--- config.mk ---
export PLATFORM = asap7
export DESIGN_NAME = mod_counter
export DESIGN_NICKNAME = d
export VERILOG_FILES = /design/src/rtl/counter_pkg.sv /design/src/rtl/mod_counter.sv
export SDC_FILE = /design/constraint.sdc
export NUM_CORES = 1
export LEC_CHECK = 0
export BUFFER_PORTS_ARGS = -buffer_cell BUFx3_ASAP7_75t_R
export CAP_MARGIN = 20
export CORE_UTILIZATION = 57
export CORNER = BC
export CTS_BUF_LIST = BUFx8_ASAP7_75t_R
export DETAILED_ROUTE_END_ITERATION = 10
export PLACE_DENSITY_LB_ADDON = 0.2
export SLEW_MARGIN = 20
export SYNTH_ARGS = -nofsm -noshare
export SYNTH_HDL_FRONTEND = slang
export SYNTH_SLANG_ARGS = --single-unit
--- constraint.sdc ---
# times in ps, capacitances in fF
create_clock -name clk_in -period 233 [get_ports clk_in]
set_input_delay 11.65 -clock clk_in [delete_from_list [all_inputs] [get_ports clk_in]]
set_output_delay 11.65 -clock clk_in [all_outputs]
set_load 1 [all_outputs]
--- src/rtl/counter_pkg.sv ---
// Shared helpers for the modulo counter: extended-width arithmetic sizing and Gray encoding.
package counter_pkg;

    // Widest counter the Gray helper supports; callers cast in and out.
    localparam int unsigned GRAY_W = 64;

    // Width of the extended adder that holds carry/borrow of a WIDTH-bit step.
    function automatic int unsigned ext_width(input int unsigned w);
        return w + 32'd1;
    endfunction

    function automatic logic [GRAY_W-1:0] bin2gray(input logic [GRAY_W-1:0] b);
        return b ^ (b >> 1);
    endfunction

endpackage

--- src/rtl/mod_counter.sv ---
// Parametrised modulo counter with wrap/saturate, synchronous load and
// fully registered binary, Gray, terminal-count and saturation outputs.
module mod_counter
    import counter_pkg::*;
#(
    parameter int unsigned WIDTH = 8,
    parameter int unsigned MAX   = 9,
    parameter int unsigned STEP  = 1
) (
    input  logic             clk_in,
    input  logic             rst,
    input  logic             en,
    input  logic             up,
    input  logic             wrap,
    input  logic             load,
    input  logic [WIDTH-1:0] load_val,
    output logic [WIDTH-1:0] count,
    output logic [WIDTH-1:0] count_gray,
    output logic             tc,
    output logic             sat
);

    localparam int unsigned      EW    = ext_width(WIDTH);
    localparam logic [EW-1:0]    MAX_E = EW'(MAX);
    localparam logic [EW-1:0]    MOD_E = EW'(MAX + 32'd1);
    localparam logic [EW-1:0]    STP_E = EW'(STEP);
    localparam logic [WIDTH-1:0] MAX_W = WIDTH'(MAX);
    localparam logic [WIDTH-1:0] ZERO_W = '0;

    generate
        if (WIDTH < 2 || WIDTH > GRAY_W) begin : g_bad_width
            $error("mod_counter: WIDTH out of range");
        end
        if (MAX < 1 || (WIDTH < 32 && (MAX >> WIDTH) != 0)) begin : g_bad_max
            $error("mod_counter: MAX must satisfy 1 <= MAX < 2**WIDTH");
        end
        if (STEP < 1 || STEP > MAX) begin : g_bad_step
            $error("mod_counter: STEP must satisfy 1 <= STEP <= MAX");
        end
    endgenerate

    logic [EW-1:0]    sum_e;
    logic [EW-1:0]    diff_e;
    logic             over;
    logic             under;
    logic [WIDTH-1:0] count_nxt;
    logic [WIDTH-1:0] gray_nxt;
    logic             tc_nxt;
    logic             sat_nxt;

    // Next-state: load > enabled step > hold; reset is applied in the register.
    always_comb begin
        sum_e     = {1'b0, count} + STP_E;
        diff_e    = {1'b0, count} - STP_E;
        over      = (sum_e > MAX_E);
        under     = diff_e[EW-1];
        count_nxt = count;
        tc_nxt    = 1'b0;
        sat_nxt   = sat;

        if (load) begin
            count_nxt = (load_val > MAX_W) ? MAX_W : load_val;
            sat_nxt   = 1'b0;
        end else if (en) begin
            if (up) begin
                if (!over) begin
                    count_nxt = WIDTH'(sum_e);
                    sat_nxt   = 1'b0;
                end else if (wrap) begin
                    count_nxt = WIDTH'(sum_e - MOD_E);
                    tc_nxt    = 1'b1;
                    sat_nxt   = 1'b0;
                end else begin
                    // Only a repeat clamp while already parked at the bound stays silent.
                    count_nxt = MAX_W;
                    tc_nxt    = !(sat && count == MAX_W);
                    sat_nxt   = 1'b1;
                end
            end else begin
                if (!under) begin
                    count_nxt = WIDTH'(diff_e);
                    sat_nxt   = 1'b0;
                end else if (wrap) begin
                    count_nxt = WIDTH'(diff_e + MOD_E);
                    tc_nxt    = 1'b1;
                    sat_nxt   = 1'b0;
                end else begin
                    count_nxt = ZERO_W;
                    tc_nxt    = !(sat && count == ZERO_W);
                    sat_nxt   = 1'b1;
                end
            end
        end

        gray_nxt = WIDTH'(bin2gray(GRAY_W'(count_nxt)));
    end

    always_ff @(posedge clk_in) begin
        if (rst) begin
            count      <= '0;
            count_gray <= '0;
            tc         <= 1'b0;
            sat        <= 1'b0;
        end else begin
            count      <= count_nxt;
            count_gray <= gray_nxt;
            tc         <= tc_nxt;
            sat        <= sat_nxt;
        end
    end

endmodule
* Word level (Yosys, flattened, before mapping)
Cells that the tools add are included.
Storage, ports and cells: bits in registers 18, latch bits 0, RAM bits 0, memory bits (read-only) 0, bits of input ports 14, memories kept 0
Operators by class: $add $sub $neg 4, multiply operators 0, divide/modulo/power cells 0, order comparisons 2, equal/unequal tests 1, shift operators 0, muxes and demuxes 17, bitwise gates (word level) 2, reductions and logical operators 7
Operators with widths (number):
- two-way mux 8 bit | 8
- adder 8 x 1 -> 9 bit, second input constant | 1
- greater-than comparator 9 x 4 -> 1 bit, second input constant | 1
- two-way mux 1 bit | 9
- subtractor 8 x 1 -> 9 bit, second input constant | 1
- adder 8 x 4 -> 8 bit, second input constant | 1
- == test 8 x 4 -> 1 bit, second input constant | 1
- greater-than comparator 8 x 4 -> 1 bit, second input constant | 1
- logical NOT 8 bit | 1
- subtractor 8 x 4 -> 8 bit, second input constant | 1
- XOR 8 x 7 -> 8 bit | 1
- OR reduction 3 bit | 1
- logical AND 1 bit | 2
- logical NOT 1 bit | 2
- OR reduction 2 bit | 1
- NOT 1 bit | 1

* Logic depth before layout (Yosys ltp)
Gate-level depths: netlist of run 1.
word-level depth 8, depth in mapped cells 8, gate-level depth less buffers 6

* Worst setup path before layout of run 1
No wires, ideal clock.
path kind flip-flop to flip-flop, start register count[6], end register count_gray[0], setup time 14.9 ps, arrival time 200.3 ps, slack 17.8 ps, stages on the path, launching flop included 9, clock period less this slack 215.2 ps, cells stage by stage DFFHQNx1 > BUFx6f > AND4x2 > BUFx6f > AOI211x1 > OR4x1 > AO21x2 > XOR2x2 > AND2x4
Between the ends: word-level cells in the longest chain between the ends 7, elaborated cells on any way between the ends 9, those cells by class 2 x add/sub; 1 x order compare; 5 x mux; 1 x bitwise
RTL lines:
- from (decl) | RTL line mod_counter.sv:17 | output logic [WIDTH-1:0] count,
- from (signal assigned) | RTL line mod_counter.sv:105 | count <= count_nxt;
- adder 8 x 1 -> 9 bit | RTL line mod_counter.sv:53 | sum_e = {1'b0, count} + STP_E;
- greater-than comparator 9 x 4 -> 1 bit | RTL line mod_counter.sv:55 | over = (sum_e > MAX_E);
- two-way mux 8 bit | RTL line mod_counter.sv:66 | if (!over) begin
- two-way mux 8 bit (*) | RTL line mod_counter.sv:65 | if (up) begin
- two-way mux 8 bit (*) | RTL line mod_counter.sv:64 | end else if (en) begin
- two-way mux 8 bit (*) | RTL line mod_counter.sv:61 | if (load) begin
- XOR 8 x 7 -> 8 bit (*) | RTL line counter_pkg.sv:13 | return b ^ (b >> 1);
- to (signal assigned) | RTL line mod_counter.sv:106 | count_gray <= gray_nxt;
- to (decl) | RTL line mod_counter.sv:18 | output logic [WIDTH-1:0] count_gray,
Every way passes the cells marked *; elsewhere a longest branch is shown, timed or not. A chain may end at the register's enable or synchronous reset.

* Worst setup path in the final report of run 1
start register count[0], end register count_gray[0]
Between the ends: word-level cells in the longest chain between the ends 8, elaborated cells on any way between the ends 13, those cells by class 4 x add/sub; 1 x order compare; 7 x mux; 1 x bitwise
RTL lines (RTL line):
- subtractor 8 x 1 -> 9 bit / adder 8 x 1 -> 9 bit (equally long branches) | mod_counter.sv:54, mod_counter.sv:53
- adder 8 x 4 -> 8 bit / subtractor 8 x 4 -> 8 bit (equally long branches) | mod_counter.sv:84, mod_counter.sv:70
- two-way mux 8 bit (on tied branches) | mod_counter.sv:83, mod_counter.sv:69
- two-way mux 8 bit (on tied branches) | mod_counter.sv:80, mod_counter.sv:66
- two-way mux 8 bit | mod_counter.sv:65
- two-way mux 8 bit (*) | mod_counter.sv:64
- two-way mux 8 bit (*) | mod_counter.sv:61
- XOR 8 x 7 -> 8 bit (*) | counter_pkg.sv:13
Marked as above.

==> results of run 1 <==
per-layer routing:
| metal | up-vias | track usage, % | wire length [µm] |
|---|---|---|---|
| M1 | 701 | - | - |
| M2 | 892 | 16.4 | 150 |
| M3 | 103 | 18.5 | 231 |
| M4 | 15 | 2.75 | 40 |
| M5 | 0 | 2.29 | 13 |
| M6 | 0 | 0 | 0 |
| M7 | - | 0 | 0 |
where the power goes:
part	switching, mW	internal [mW]
Sequential	0.00571	0.120
Combinational	0.0593	0.0611
Clock	0.0396	0.0597
worst max-delay path by stage:
stage,endpoint,startpoint,depth (start not counted)
2_1_floorplan,count_gray[0],count[6],8
3_3_place_gp,count_gray[0],count[0],6
6_report,count_gray[0],count[0],6
3_5_place_dp,count_gray[0],count[0],6
4_1_cts,count_gray[0],count[0],6
5_1_grt,count_gray[0],count[0],6
layout make-up:
| class | count | area [µm²] | share of cell area, % |
|---|---|---|---|
| Clock buffer | 3 | 0.525 | 2.08 |
| Clock inverter | 1 | 0.0583 | 0.231 |
| Inverter | 28 | 1.22 | 4.85 |
| Multi-Input combinational cell | 126 | 13.5 | 53.4 |
| Sequential cell | 17 | 4.96 | 19.6 |
| Tap cell | 44 | 1.28 | 5.08 |
| Timing Repair Buffer | 42 | 3.72 | 14.7 |
placed cells by master, fill, tap and decap left out:
cell type and count:
AO221x1 1, OA22x2 1, OA21x2 10, BUFx3 40, NAND3x1 3, AO211x2 1
DFFHQNx1 17, OR3x1 10, BUFx2 1, OR4x1 3, OA211x2 3, AO31x2 1
NOR2x1 12, XOR2x2 3, AO21x2 3, AO21x1 7, BUFx6f 1, INVx1 28
AND2x4 1, AND2x2 14, XNOR2x2 2, OR3x2 1, OR5x1 2, OR2x2 1
AND4x1 9, AND4x2 2, OR2x4 2, INVx2 1, AND3x1 9, AOI21x1 7
AO32x1 1, OAI21x1 3, BUFx8 3, AOI211x1 4, AND5x1 4, NAND2x1 6
registers in the layout, summed over array words and instances (netlist names):
name        flops
tc              1
count           8
sat             1
count_gray      7
worst max-delay path: stages (launching register included):
cell and delay, ps:
DFFHQNx1 57, AND4x1 52, AOI211x1 19, OR4x1 29, AO21x2 22, XOR2x2 26, AND2x4 13
cells by family (layout without fill, tap and decap cells):
logic type	after synthesis	in the layout	share of synthesized area [%]
compound gates	42	42	23.8
xor+xnor	5	5	3.79
buf+inv	43	74	12.8
flops	17	17	23.4
simple gates	79	79	36.2
timing repair:
action / 4_1_cts / 5_1_grt
endpoints found under the hold margin: 4 / 0
hold buffers: 1 / 0
setup endpoints to repair: 0 / 0
==> impl_metrics.yaml, run 1 <==
place:
  dp.cells: 256
  hpwl_um: 356
  place_ws_ps: 3.61
  gp_congestion: 0.513
  place_area_um2: 24.6
  port_buffers: 31
setup_path:
  critPathCaptureType: "flop"
  r2r_slack_ps: 8
  critical_path_required_ps: 261
  r2r_start: "count[0]"
  reg2reg_to: "count_gray[0]"
  critPathMaxFanout: 10
  critPathArrivalTime_ps: 253
  crit_type: "reg2reg"
  cp-start-kind: "flop"
  rr_worst_depth: 6
hold_path:
  min_from: "rst"
  hold_end: "count[2]"
  worstHoldPathCells: 3
  min_path_type: "in2reg"
timing:
  maxSlewViolCount: 0
  tns_ps: 0
  fin_crit_ps: 225
  fmax_ghz: 4.44
  timing.final.crit_share_pct: 96.8
  setup_viol: 0
  fin_hold_ws_ps: 1.02
  worst_slew_pin_slew_ps: 69.9
  relSlewSlack_pct: 78.1
  fin_ws_ps: 7.57
  hold_viol_final: 0
  clock_skew_ps: 1.19
  rsz0062_at_grt: "false"
clocking:
  postCtsSetupBuffers: 0
  cts_tree: "built"
  clk_latency_ps: 34
  numCtsBuffers: 3
  path_clk_slew_ps: 11
  htreeDepth: 1
  cts_buffer_depth: 2
  cts-resized-gates: 0
  clock-sinks: 17
  cts_root_buf: "BUFx8"
synthesis:
  synth.most_common_cell: "INVx1"
  synthTopCellsByArea: "DFFHQNx1, AND2x2, INVx1"
  syn_avg_cell_area_um2: 0.114
  synth_top_area_share_pct: 23.4
  synthFlopType: "DFFHQNx1"
  synth_common_cells: "INVx1, DFFHQNx1, AND2x2"
  synthesis.area_um2: 21.2
  yosysSeqAreaShare_pct: 23.4
  syn_nets: 200
  ys_ff_latch: 17
  yosysWarnings: 1
  synth_cell_types: 35
  synth_area_leader_cell: "DFFHQNx1"
  synthCells: 186
  async_flop_share_pct: 0
floorplan:
  core-area_um2: 35.9
  fp.dieH_um: 8.09
  fp.dieW_um: 8.09
  num_io_pins: 32
  die-area_um2: 65.5
  rows: 22
  start_util_pct: 58.9
layout:
  antenna_cells: 0
  area_growth_pct: 19.4
  layout.cells.non_filler: 261
  drive_above_1_share_pct: 41.9
  fin_area_um2: 25.3
  fin_util_pct: 70.3
  final.fill_count: 189
  nets: 232
power:
  p_total_uw: 345
  power.density_nw_per_um2: 13700
  leakagePower_nw: 17.1
  ir_drop_mv: 5.94
routing:
  vias_per_cell: 6.56
  wl_um: 435
  vias: 1711
  drtIter0Drc: 41
  firstDrtPassIters: 2
  drcViolationCount: 0
  detail-route-antenna-nets: 0
  wl_per_cell_um: 1.67
flow_run:
  maxCapViolations: 0
global_route:
  grt_pass1_vias: 1601
  track_usage_pct: 8.30
  grt_pass1_wl_um: 711
  grt_overflow: 0
  grt_max_degree: 15
run_status:
  outcome: "finished, final reports clean"
(Power assumes the default switching activity.)
==> run 2: changes to the inputs <==
CORE_UTILIZATION = 27   (was 57)
==> run 2 against run 1 <==
  * Global-route usage shrank 3.4 points
  * Design area increased by 3.6%
  * Combinational power rose by 3%
  * Flip-flop and latch count is the same
  * Critical endpoint is now count_gray[4]
  * First-iteration DRC count shrank 27%
  * Sequential share of layout area fell by 0.68 points
  * Highest routed layer unchanged
  * Routed wire length rose by 7.4%
  * Die area is 80% higher
  * Final cell count grew 8.8%
  * Largest power group unchanged
==> impl_metrics.yaml, run 2 (synthesis gave the netlist of run 1 again) <==
clocking:
  cts_root_buf: "BUFx8"
  cts_hold_buf: 1
  cts-resized-gates: 0
  clk_latency_ps: 33
  cts_buffer_depth: 2
  clock-sinks: 17
  path_clk_slew_ps: 11
  numCtsBuffers: 3
  htreeDepth: 1
  postCtsSetupBuffers: 0
  cts_tree: "built"
layout:
  antenna_cells: 0
  final_common_cell: "BUFx3"
  seq_area_um2: 4.96
  area_growth_pct: 23.6
  fin_util_pct: 34.4
  nets: 235
  multi_input_area_um2: 13.5
  final.fill_count: 384
  layout.cells.non_filler: 284
  top_regs: "count: 8 flops, count_gray: 7 flops"
  largest_reg_flops: 8
  final_cell_mix: "BUFx3, INVx1, DFFHQNx1"
  drive_above_1_share_pct: 42.7
  regMostFlops: "count"
flow_run:
  maxCapViolations: 0
global_route:
  use_m3_pct: 9.54
  top_usage_layer: "M2"
  grt_overflow: 0
  grt_pass1_wl_um: 751
  m2_usage_pct: 10.9
  track_usage_pct: 4.88
  grt_pass1_vias: 1667
  use_m4_pct: 2.01
  grt_max_degree: 15
timing:
  tns_ps: 0
  fmax_ghz: 4.70
  fin_ws_ps: 20.3
  rsz0062_at_grt: "false"
  maxSlewViolCount: 0
  setup_viol: 0
  clock_skew_ps: 0.906
  timing.final.crit_share_pct: 91.3
  relSlewSlack_pct: 77.7
  worst_slew_pin_slew_ps: 71.5
  fin_hold_ws_ps: 1.49
  fin_crit_ps: 213
  hold_viol_final: 0
setup_path:
  crit_slowest_cell: "DFFHQNx1"
  r2r_slack_ps: 20
  crit_type: "reg2reg"
  critPathCaptureType: "flop"
  reg2reg_to: "count_gray[4]"
  critPathArrivalTime_ps: 239
  critPathMaxFanout: 6
  max_stage_delay_ps: 52
  rr_worst_depth: 7
  cp-start-kind: "flop"
  r2r_start: "count[1]"
  cp_cell_sequence: "BUFx6f -> NAND3x1 -> OR5x1 -> AND3x1 -> AO221x1 -> XOR2x2 -> AND2x2"
  critical_path_required_ps: 260
routing:
  wl_m4_um: 33
  wl_um: 467
  vias_per_cell: 5.97
  wl_per_cell_um: 1.64
  wl_m3_um: 220
  firstDrtPassIters: 2
  detail-route-antenna-nets: 0
  drcViolationCount: 0
  vias: 1695
  m2_length_um: 202
  drtIter0Drc: 30
floorplan:
  rows: 32
  die-area_um2: 118
  fp.dieH_um: 10.9
  core-area_um2: 76.0
  start_util_pct: 27.8
  num_io_pins: 32
  fp.dieW_um: 10.9
place:
  place_ws_ps: 15.0
  dp.cells: 279
  hpwl_um: 380
  gp_congestion: 0.537
  port_buffers: 31
power:
  power.density_nw_per_um2: 13300
  ir_drop_mv: 3.33
  leakagePower_nw: 17.4
hold_path:
  worstHoldPathCells: 3
  min_from: "rst"
  min_path_type: "in2reg"
  hold_end: "count[5]"
run_status:
  outcome: "finished, final reports clean"
[run 2: cell types whose count changed in the layout (fill, tap and decap cells not counted), sizes merged]
cell  delta
BUF      +3
[run 2: stage by stage]
step	cell area, µm²	power, mW
finish	26.2	0.349
global route	26.2	0.359
CTS	26.2	0.351
detailed placement	25.5	0.253
global placement	25.5	0.253
floorplan	21.2	0.223
[run 2: metal layers]
layer	share of wire (%)	vias up
M4	7.1	11
M2	43	915
M6	0	0
M7	0	-
M1	-	707
M3	47	62
M5	2.4	0
[run 2: worst max-delay path by stage]
stage               startpoint             to  slack, ps
global placement      count[1]  count_gray[4]         17
detailed placement    count[1]  count_gray[4]         15
CTS                   count[1]  count_gray[4]         20
floorplan             count[6]  count_gray[0]         18
finish                count[1]  count_gray[4]         20
global route          count[1]  count_gray[4]         15
[run 2: final cells by class]
type	instances	area share [%]
clock buffers	3	2.01
repair buffers	45	15.4
multi-input cells	126	51.6
inverters	28	4.68
well taps	64	7.13
flip-flops and latches	17	18.9
clock inverters	1	0.223
[run 2: critical path, delay by kind of cell (launching register included)]
| family | cells | cell delay (ps) |
|---|---|---|
| AO/OA/AOI/OAI | 1 | 28 |
| XOR/XNOR | 1 | 27 |
| buffers and inverters | 1 | 20 |
| flip-flops | 1 | 52 |
| AND/OR/NAND/NOR | 4 | 77 |
[run 2: power breakdown]
part / leakage (nW) / switching (mW) / total (mW) / internal [mW]
Sequential: 2.75 / 0.00549 / 0.125 / 0.120
Combinational: 14.2 / 0.0602 / 0.124 / 0.0641
Clock: 0.489 / 0.0395 / 0.0992 / 0.0597
Total: 17.4 / 0.105 / 0.349 / 0.244
==> run 3: changes to the inputs <==
ABC_AREA = 1   (was default)
CORE_MARGIN = 0.5   (was default)
==> run 3 against run 2 <==
  * Critical path depth increased by 3
  * Flip-flop and latch count unchanged
  * Count of clock-buffer cells in the layout unchanged
  * Global-route usage increased by 1.0 points
  * Highest routed layer unchanged
  * Routed wire length increased by 20%
  * Final cell count increased by 30%
  * Core utilization decreased by 0.66 points
  * Worst setup slack got worse by 11 ps
  * Non-clock buffer count increased by 8
  * Sequential share of layout area decreased by 4.3 points
==> impl_metrics.yaml, run 3 <==
run_status:
  outcome: "finished, final reports clean"
routing:
  drtIter0Drc: 32
  vias: 2067
  wl_um: 560
  drcViolationCount: 0
  firstDrtPassIters: 2
  vias_per_cell: 5.59
  detail-route-antenna-nets: 0
  wl_per_cell_um: 1.51
floorplan:
  fp.dieH_um: 11.1
  die-area_um2: 123
  core-area_um2: 100
  start_util_pct: 27.5
  fp.dieW_um: 11.1
  rows: 37
  num_io_pins: 32
global_route:
  track_usage_pct: 5.91
  grt_max_degree: 12
  grt_overflow: 0
  grt_pass1_vias: 1985
  grt_pass1_wl_um: 927
hold_path:
  worstHoldPathCells: 3
  min_from: "rst"
  hold_end: "count_gray[6]"
  min_path_type: "in2reg"
layout:
  largest_reg_flops: 8
  layout.cells.non_filler: 370
  final_common_cell: "BUFx3"
  final.fill_count: 521
  nets: 311
  antenna_cells: 0
  top_regs: "count: 8 flops, count_gray: 7 flops"
  regMostFlops: "count"
  drive_above_1_share_pct: 37.5
  final_cell_mix: "BUFx3, INVx1, OAI21x1"
  area_growth_pct: 22.6
  fin_util_pct: 33.8
clocking:
  cts_root_buf: "BUFx8"
  cts_tree: "built"
  numCtsBuffers: 3
  cts_buffer_depth: 2
  htreeDepth: 1
  path_clk_slew_ps: 12
  clock-sinks: 17
  clk_latency_ps: 34
synthesis:
  ys_ff_latch: 17
  yosysSeqAreaShare_pct: 18.0
  synthFlopType: "DFFHQNx1"
  synth_top_area_share_pct: 18.0
  synthTopCellsByArea: "DFFHQNx1, OAI21x1, AOI21x1"
  yosysWarnings: 1
  synthesis.area_um2: 27.6
  synth_area_leader_cell: "DFFHQNx1"
  synthCells: 251
  async_flop_share_pct: 0
  synth_cell_types: 28
  synth_common_cells: "INVx1, OAI21x1, AOI21x1"
  syn_avg_cell_area_um2: 0.110
  syn_nets: 265
  synth.most_common_cell: "INVx1"
timing:
  clock_skew_ps: 1.71
  timing.final.crit_share_pct: 96.0
  fin_ws_ps: 9.22
  relSlewSlack_pct: 80.1
  worst_slew_pin_slew_ps: 63.6
  rsz0062_at_grt: "false"
  fin_crit_ps: 224
  hold_viol_final: 0
  setup_viol: 0
  fmax_ghz: 4.47
  tns_ps: 0
  maxSlewViolCount: 0
power:
  leakagePower_nw: 21.5
  ir_drop_mv: 3.41
  power.density_nw_per_um2: 12200
setup_path:
  reg2reg_to: "count_gray[4]"
  rr_worst_depth: 10
  crit_slowest_cell: "DFFHQNx1"
  critical_path_required_ps: 265
  critPathMaxFanout: 6
  critPathArrivalTime_ps: 256
  critPathCaptureType: "flop"
  crit_type: "reg2reg"
  r2r_slack_ps: 9
  cp_cell_sequence: "NOR2x2 -> NAND2x2 -> INVx2 -> NOR2x2 -> NOR2x2 -> OR3x1 -> NOR2x1 -> OAI21x1 -> XOR2x2 -> NOR2x2"
  cp-start-kind: "flop"
  max_stage_delay_ps: 48
  path_common_cell: "NOR2x2"
  r2r_start: "count[1]"
place:
  gp_congestion: 0.510
  hpwl_um: 487
  port_buffers: 31
  dp.cells: 365
  place_ws_ps: 2.90
flow_run:
  maxCapViolations: 0
run 3: cell count changes in the layout (fill, tap and decap cells not counted), sizes merged, moves of 4 or more:
cell	change
OR3	-10
AND3	-5
NAND2	+19
OAI21	+25
BUF	+8
AND4	-10
AOI211	-4
AOI21	+17
AND5	-4
INV	+29
AND2	-9
XOR2	+9
NOR2	+19
run 3: metrics by stage:
| step | hold WS (ps) | area (µm²) | total power [mW] |
|---|---|---|---|
| after floorplan | 27.8 | 27.6 | 0.277 |
| after global placement | 31.3 | 33.2 | 0.317 |
| after detailed placement | 31.2 | 33.2 | 0.316 |
| after CTS | 6.72 | 33.8 | 0.418 |
| after global routing | 7.54 | 33.9 | 0.428 |
| final | 5.93 | 33.9 | 0.414 |
run 3: logic make-up (layout without fill, tap and decap cells):
logic type	Yosys count	count (layout)	synth area share, %
xor gates and xnor gates	12	12	7.07
buffers and inverters	69	114	13.9
DFF	17	17	18.0
and+or+nand+nor	80	80	31.8
AOI/OAI and AO/OA	73	73	29.3
run 3: cell type report:
cell class | count | area, µm² | share of cell area [%]
clock buffers | 3 | 0.525 | 1.55
clock inverters | 1 | 0.0437 | 0.129
inverters | 57 | 2.67 | 7.88
multi-input cells | 165 | 18.9 | 55.7
flip-flops and latches | 17 | 4.97 | 14.7
well taps | 74 | 2.16 | 6.37
repair buffers | 53 | 4.62 | 13.6
run 3: worst max path at each step:
stage                         from             to  slack (ps)  cells past startpoint
final                     count[1]  count_gray[4]           9                     10
after global routing      count[1]  count_gray[1]         0.6                     11
after CTS                 count[2]  count_gray[1]           8                     11
after detailed placement  count[0]  count_gray[4]           3                     10
after global placement    count[6]  count_gray[4]           1                      9
after floorplan           count[1]  count_gray[4]           4                     10
run 3: routing by layer:
layer	track usage, %	vias to the layer above	wire (µm)
M5	0.677	0	8
M2	14.0	1106	243
M1	-	867	-
M7	0	-	0
M4	1.73	22	26
M6	0	0	0
M3	12.1	72	281
run 3: worst max-delay path, delay by kind of cell, from the launching register on:
family,cells,cell delay [ps]
AND/OR/NAND/NOR,7,115
buffers and inverters,1,8
AO/OA/AOI/OAI,1,15
flip-flops,1,48
XOR/XNOR,1,31
run 3: where the power goes:
| group | switching [mW] | internal [mW] |
|---|---|---|
| Sequential | 0.00601 | 0.120 |
| Combinational | 0.106 | 0.0807 |
| Clock | 0.0413 | 0.0594 |
run 3: what timing repair did:
action                                  CTS  global route
resized for setup                         0             2
setup buffers                             0             0
hold buffers                              1             0
endpoints found under the setup margin    0             3
endpoints found under the hold margin     5             0
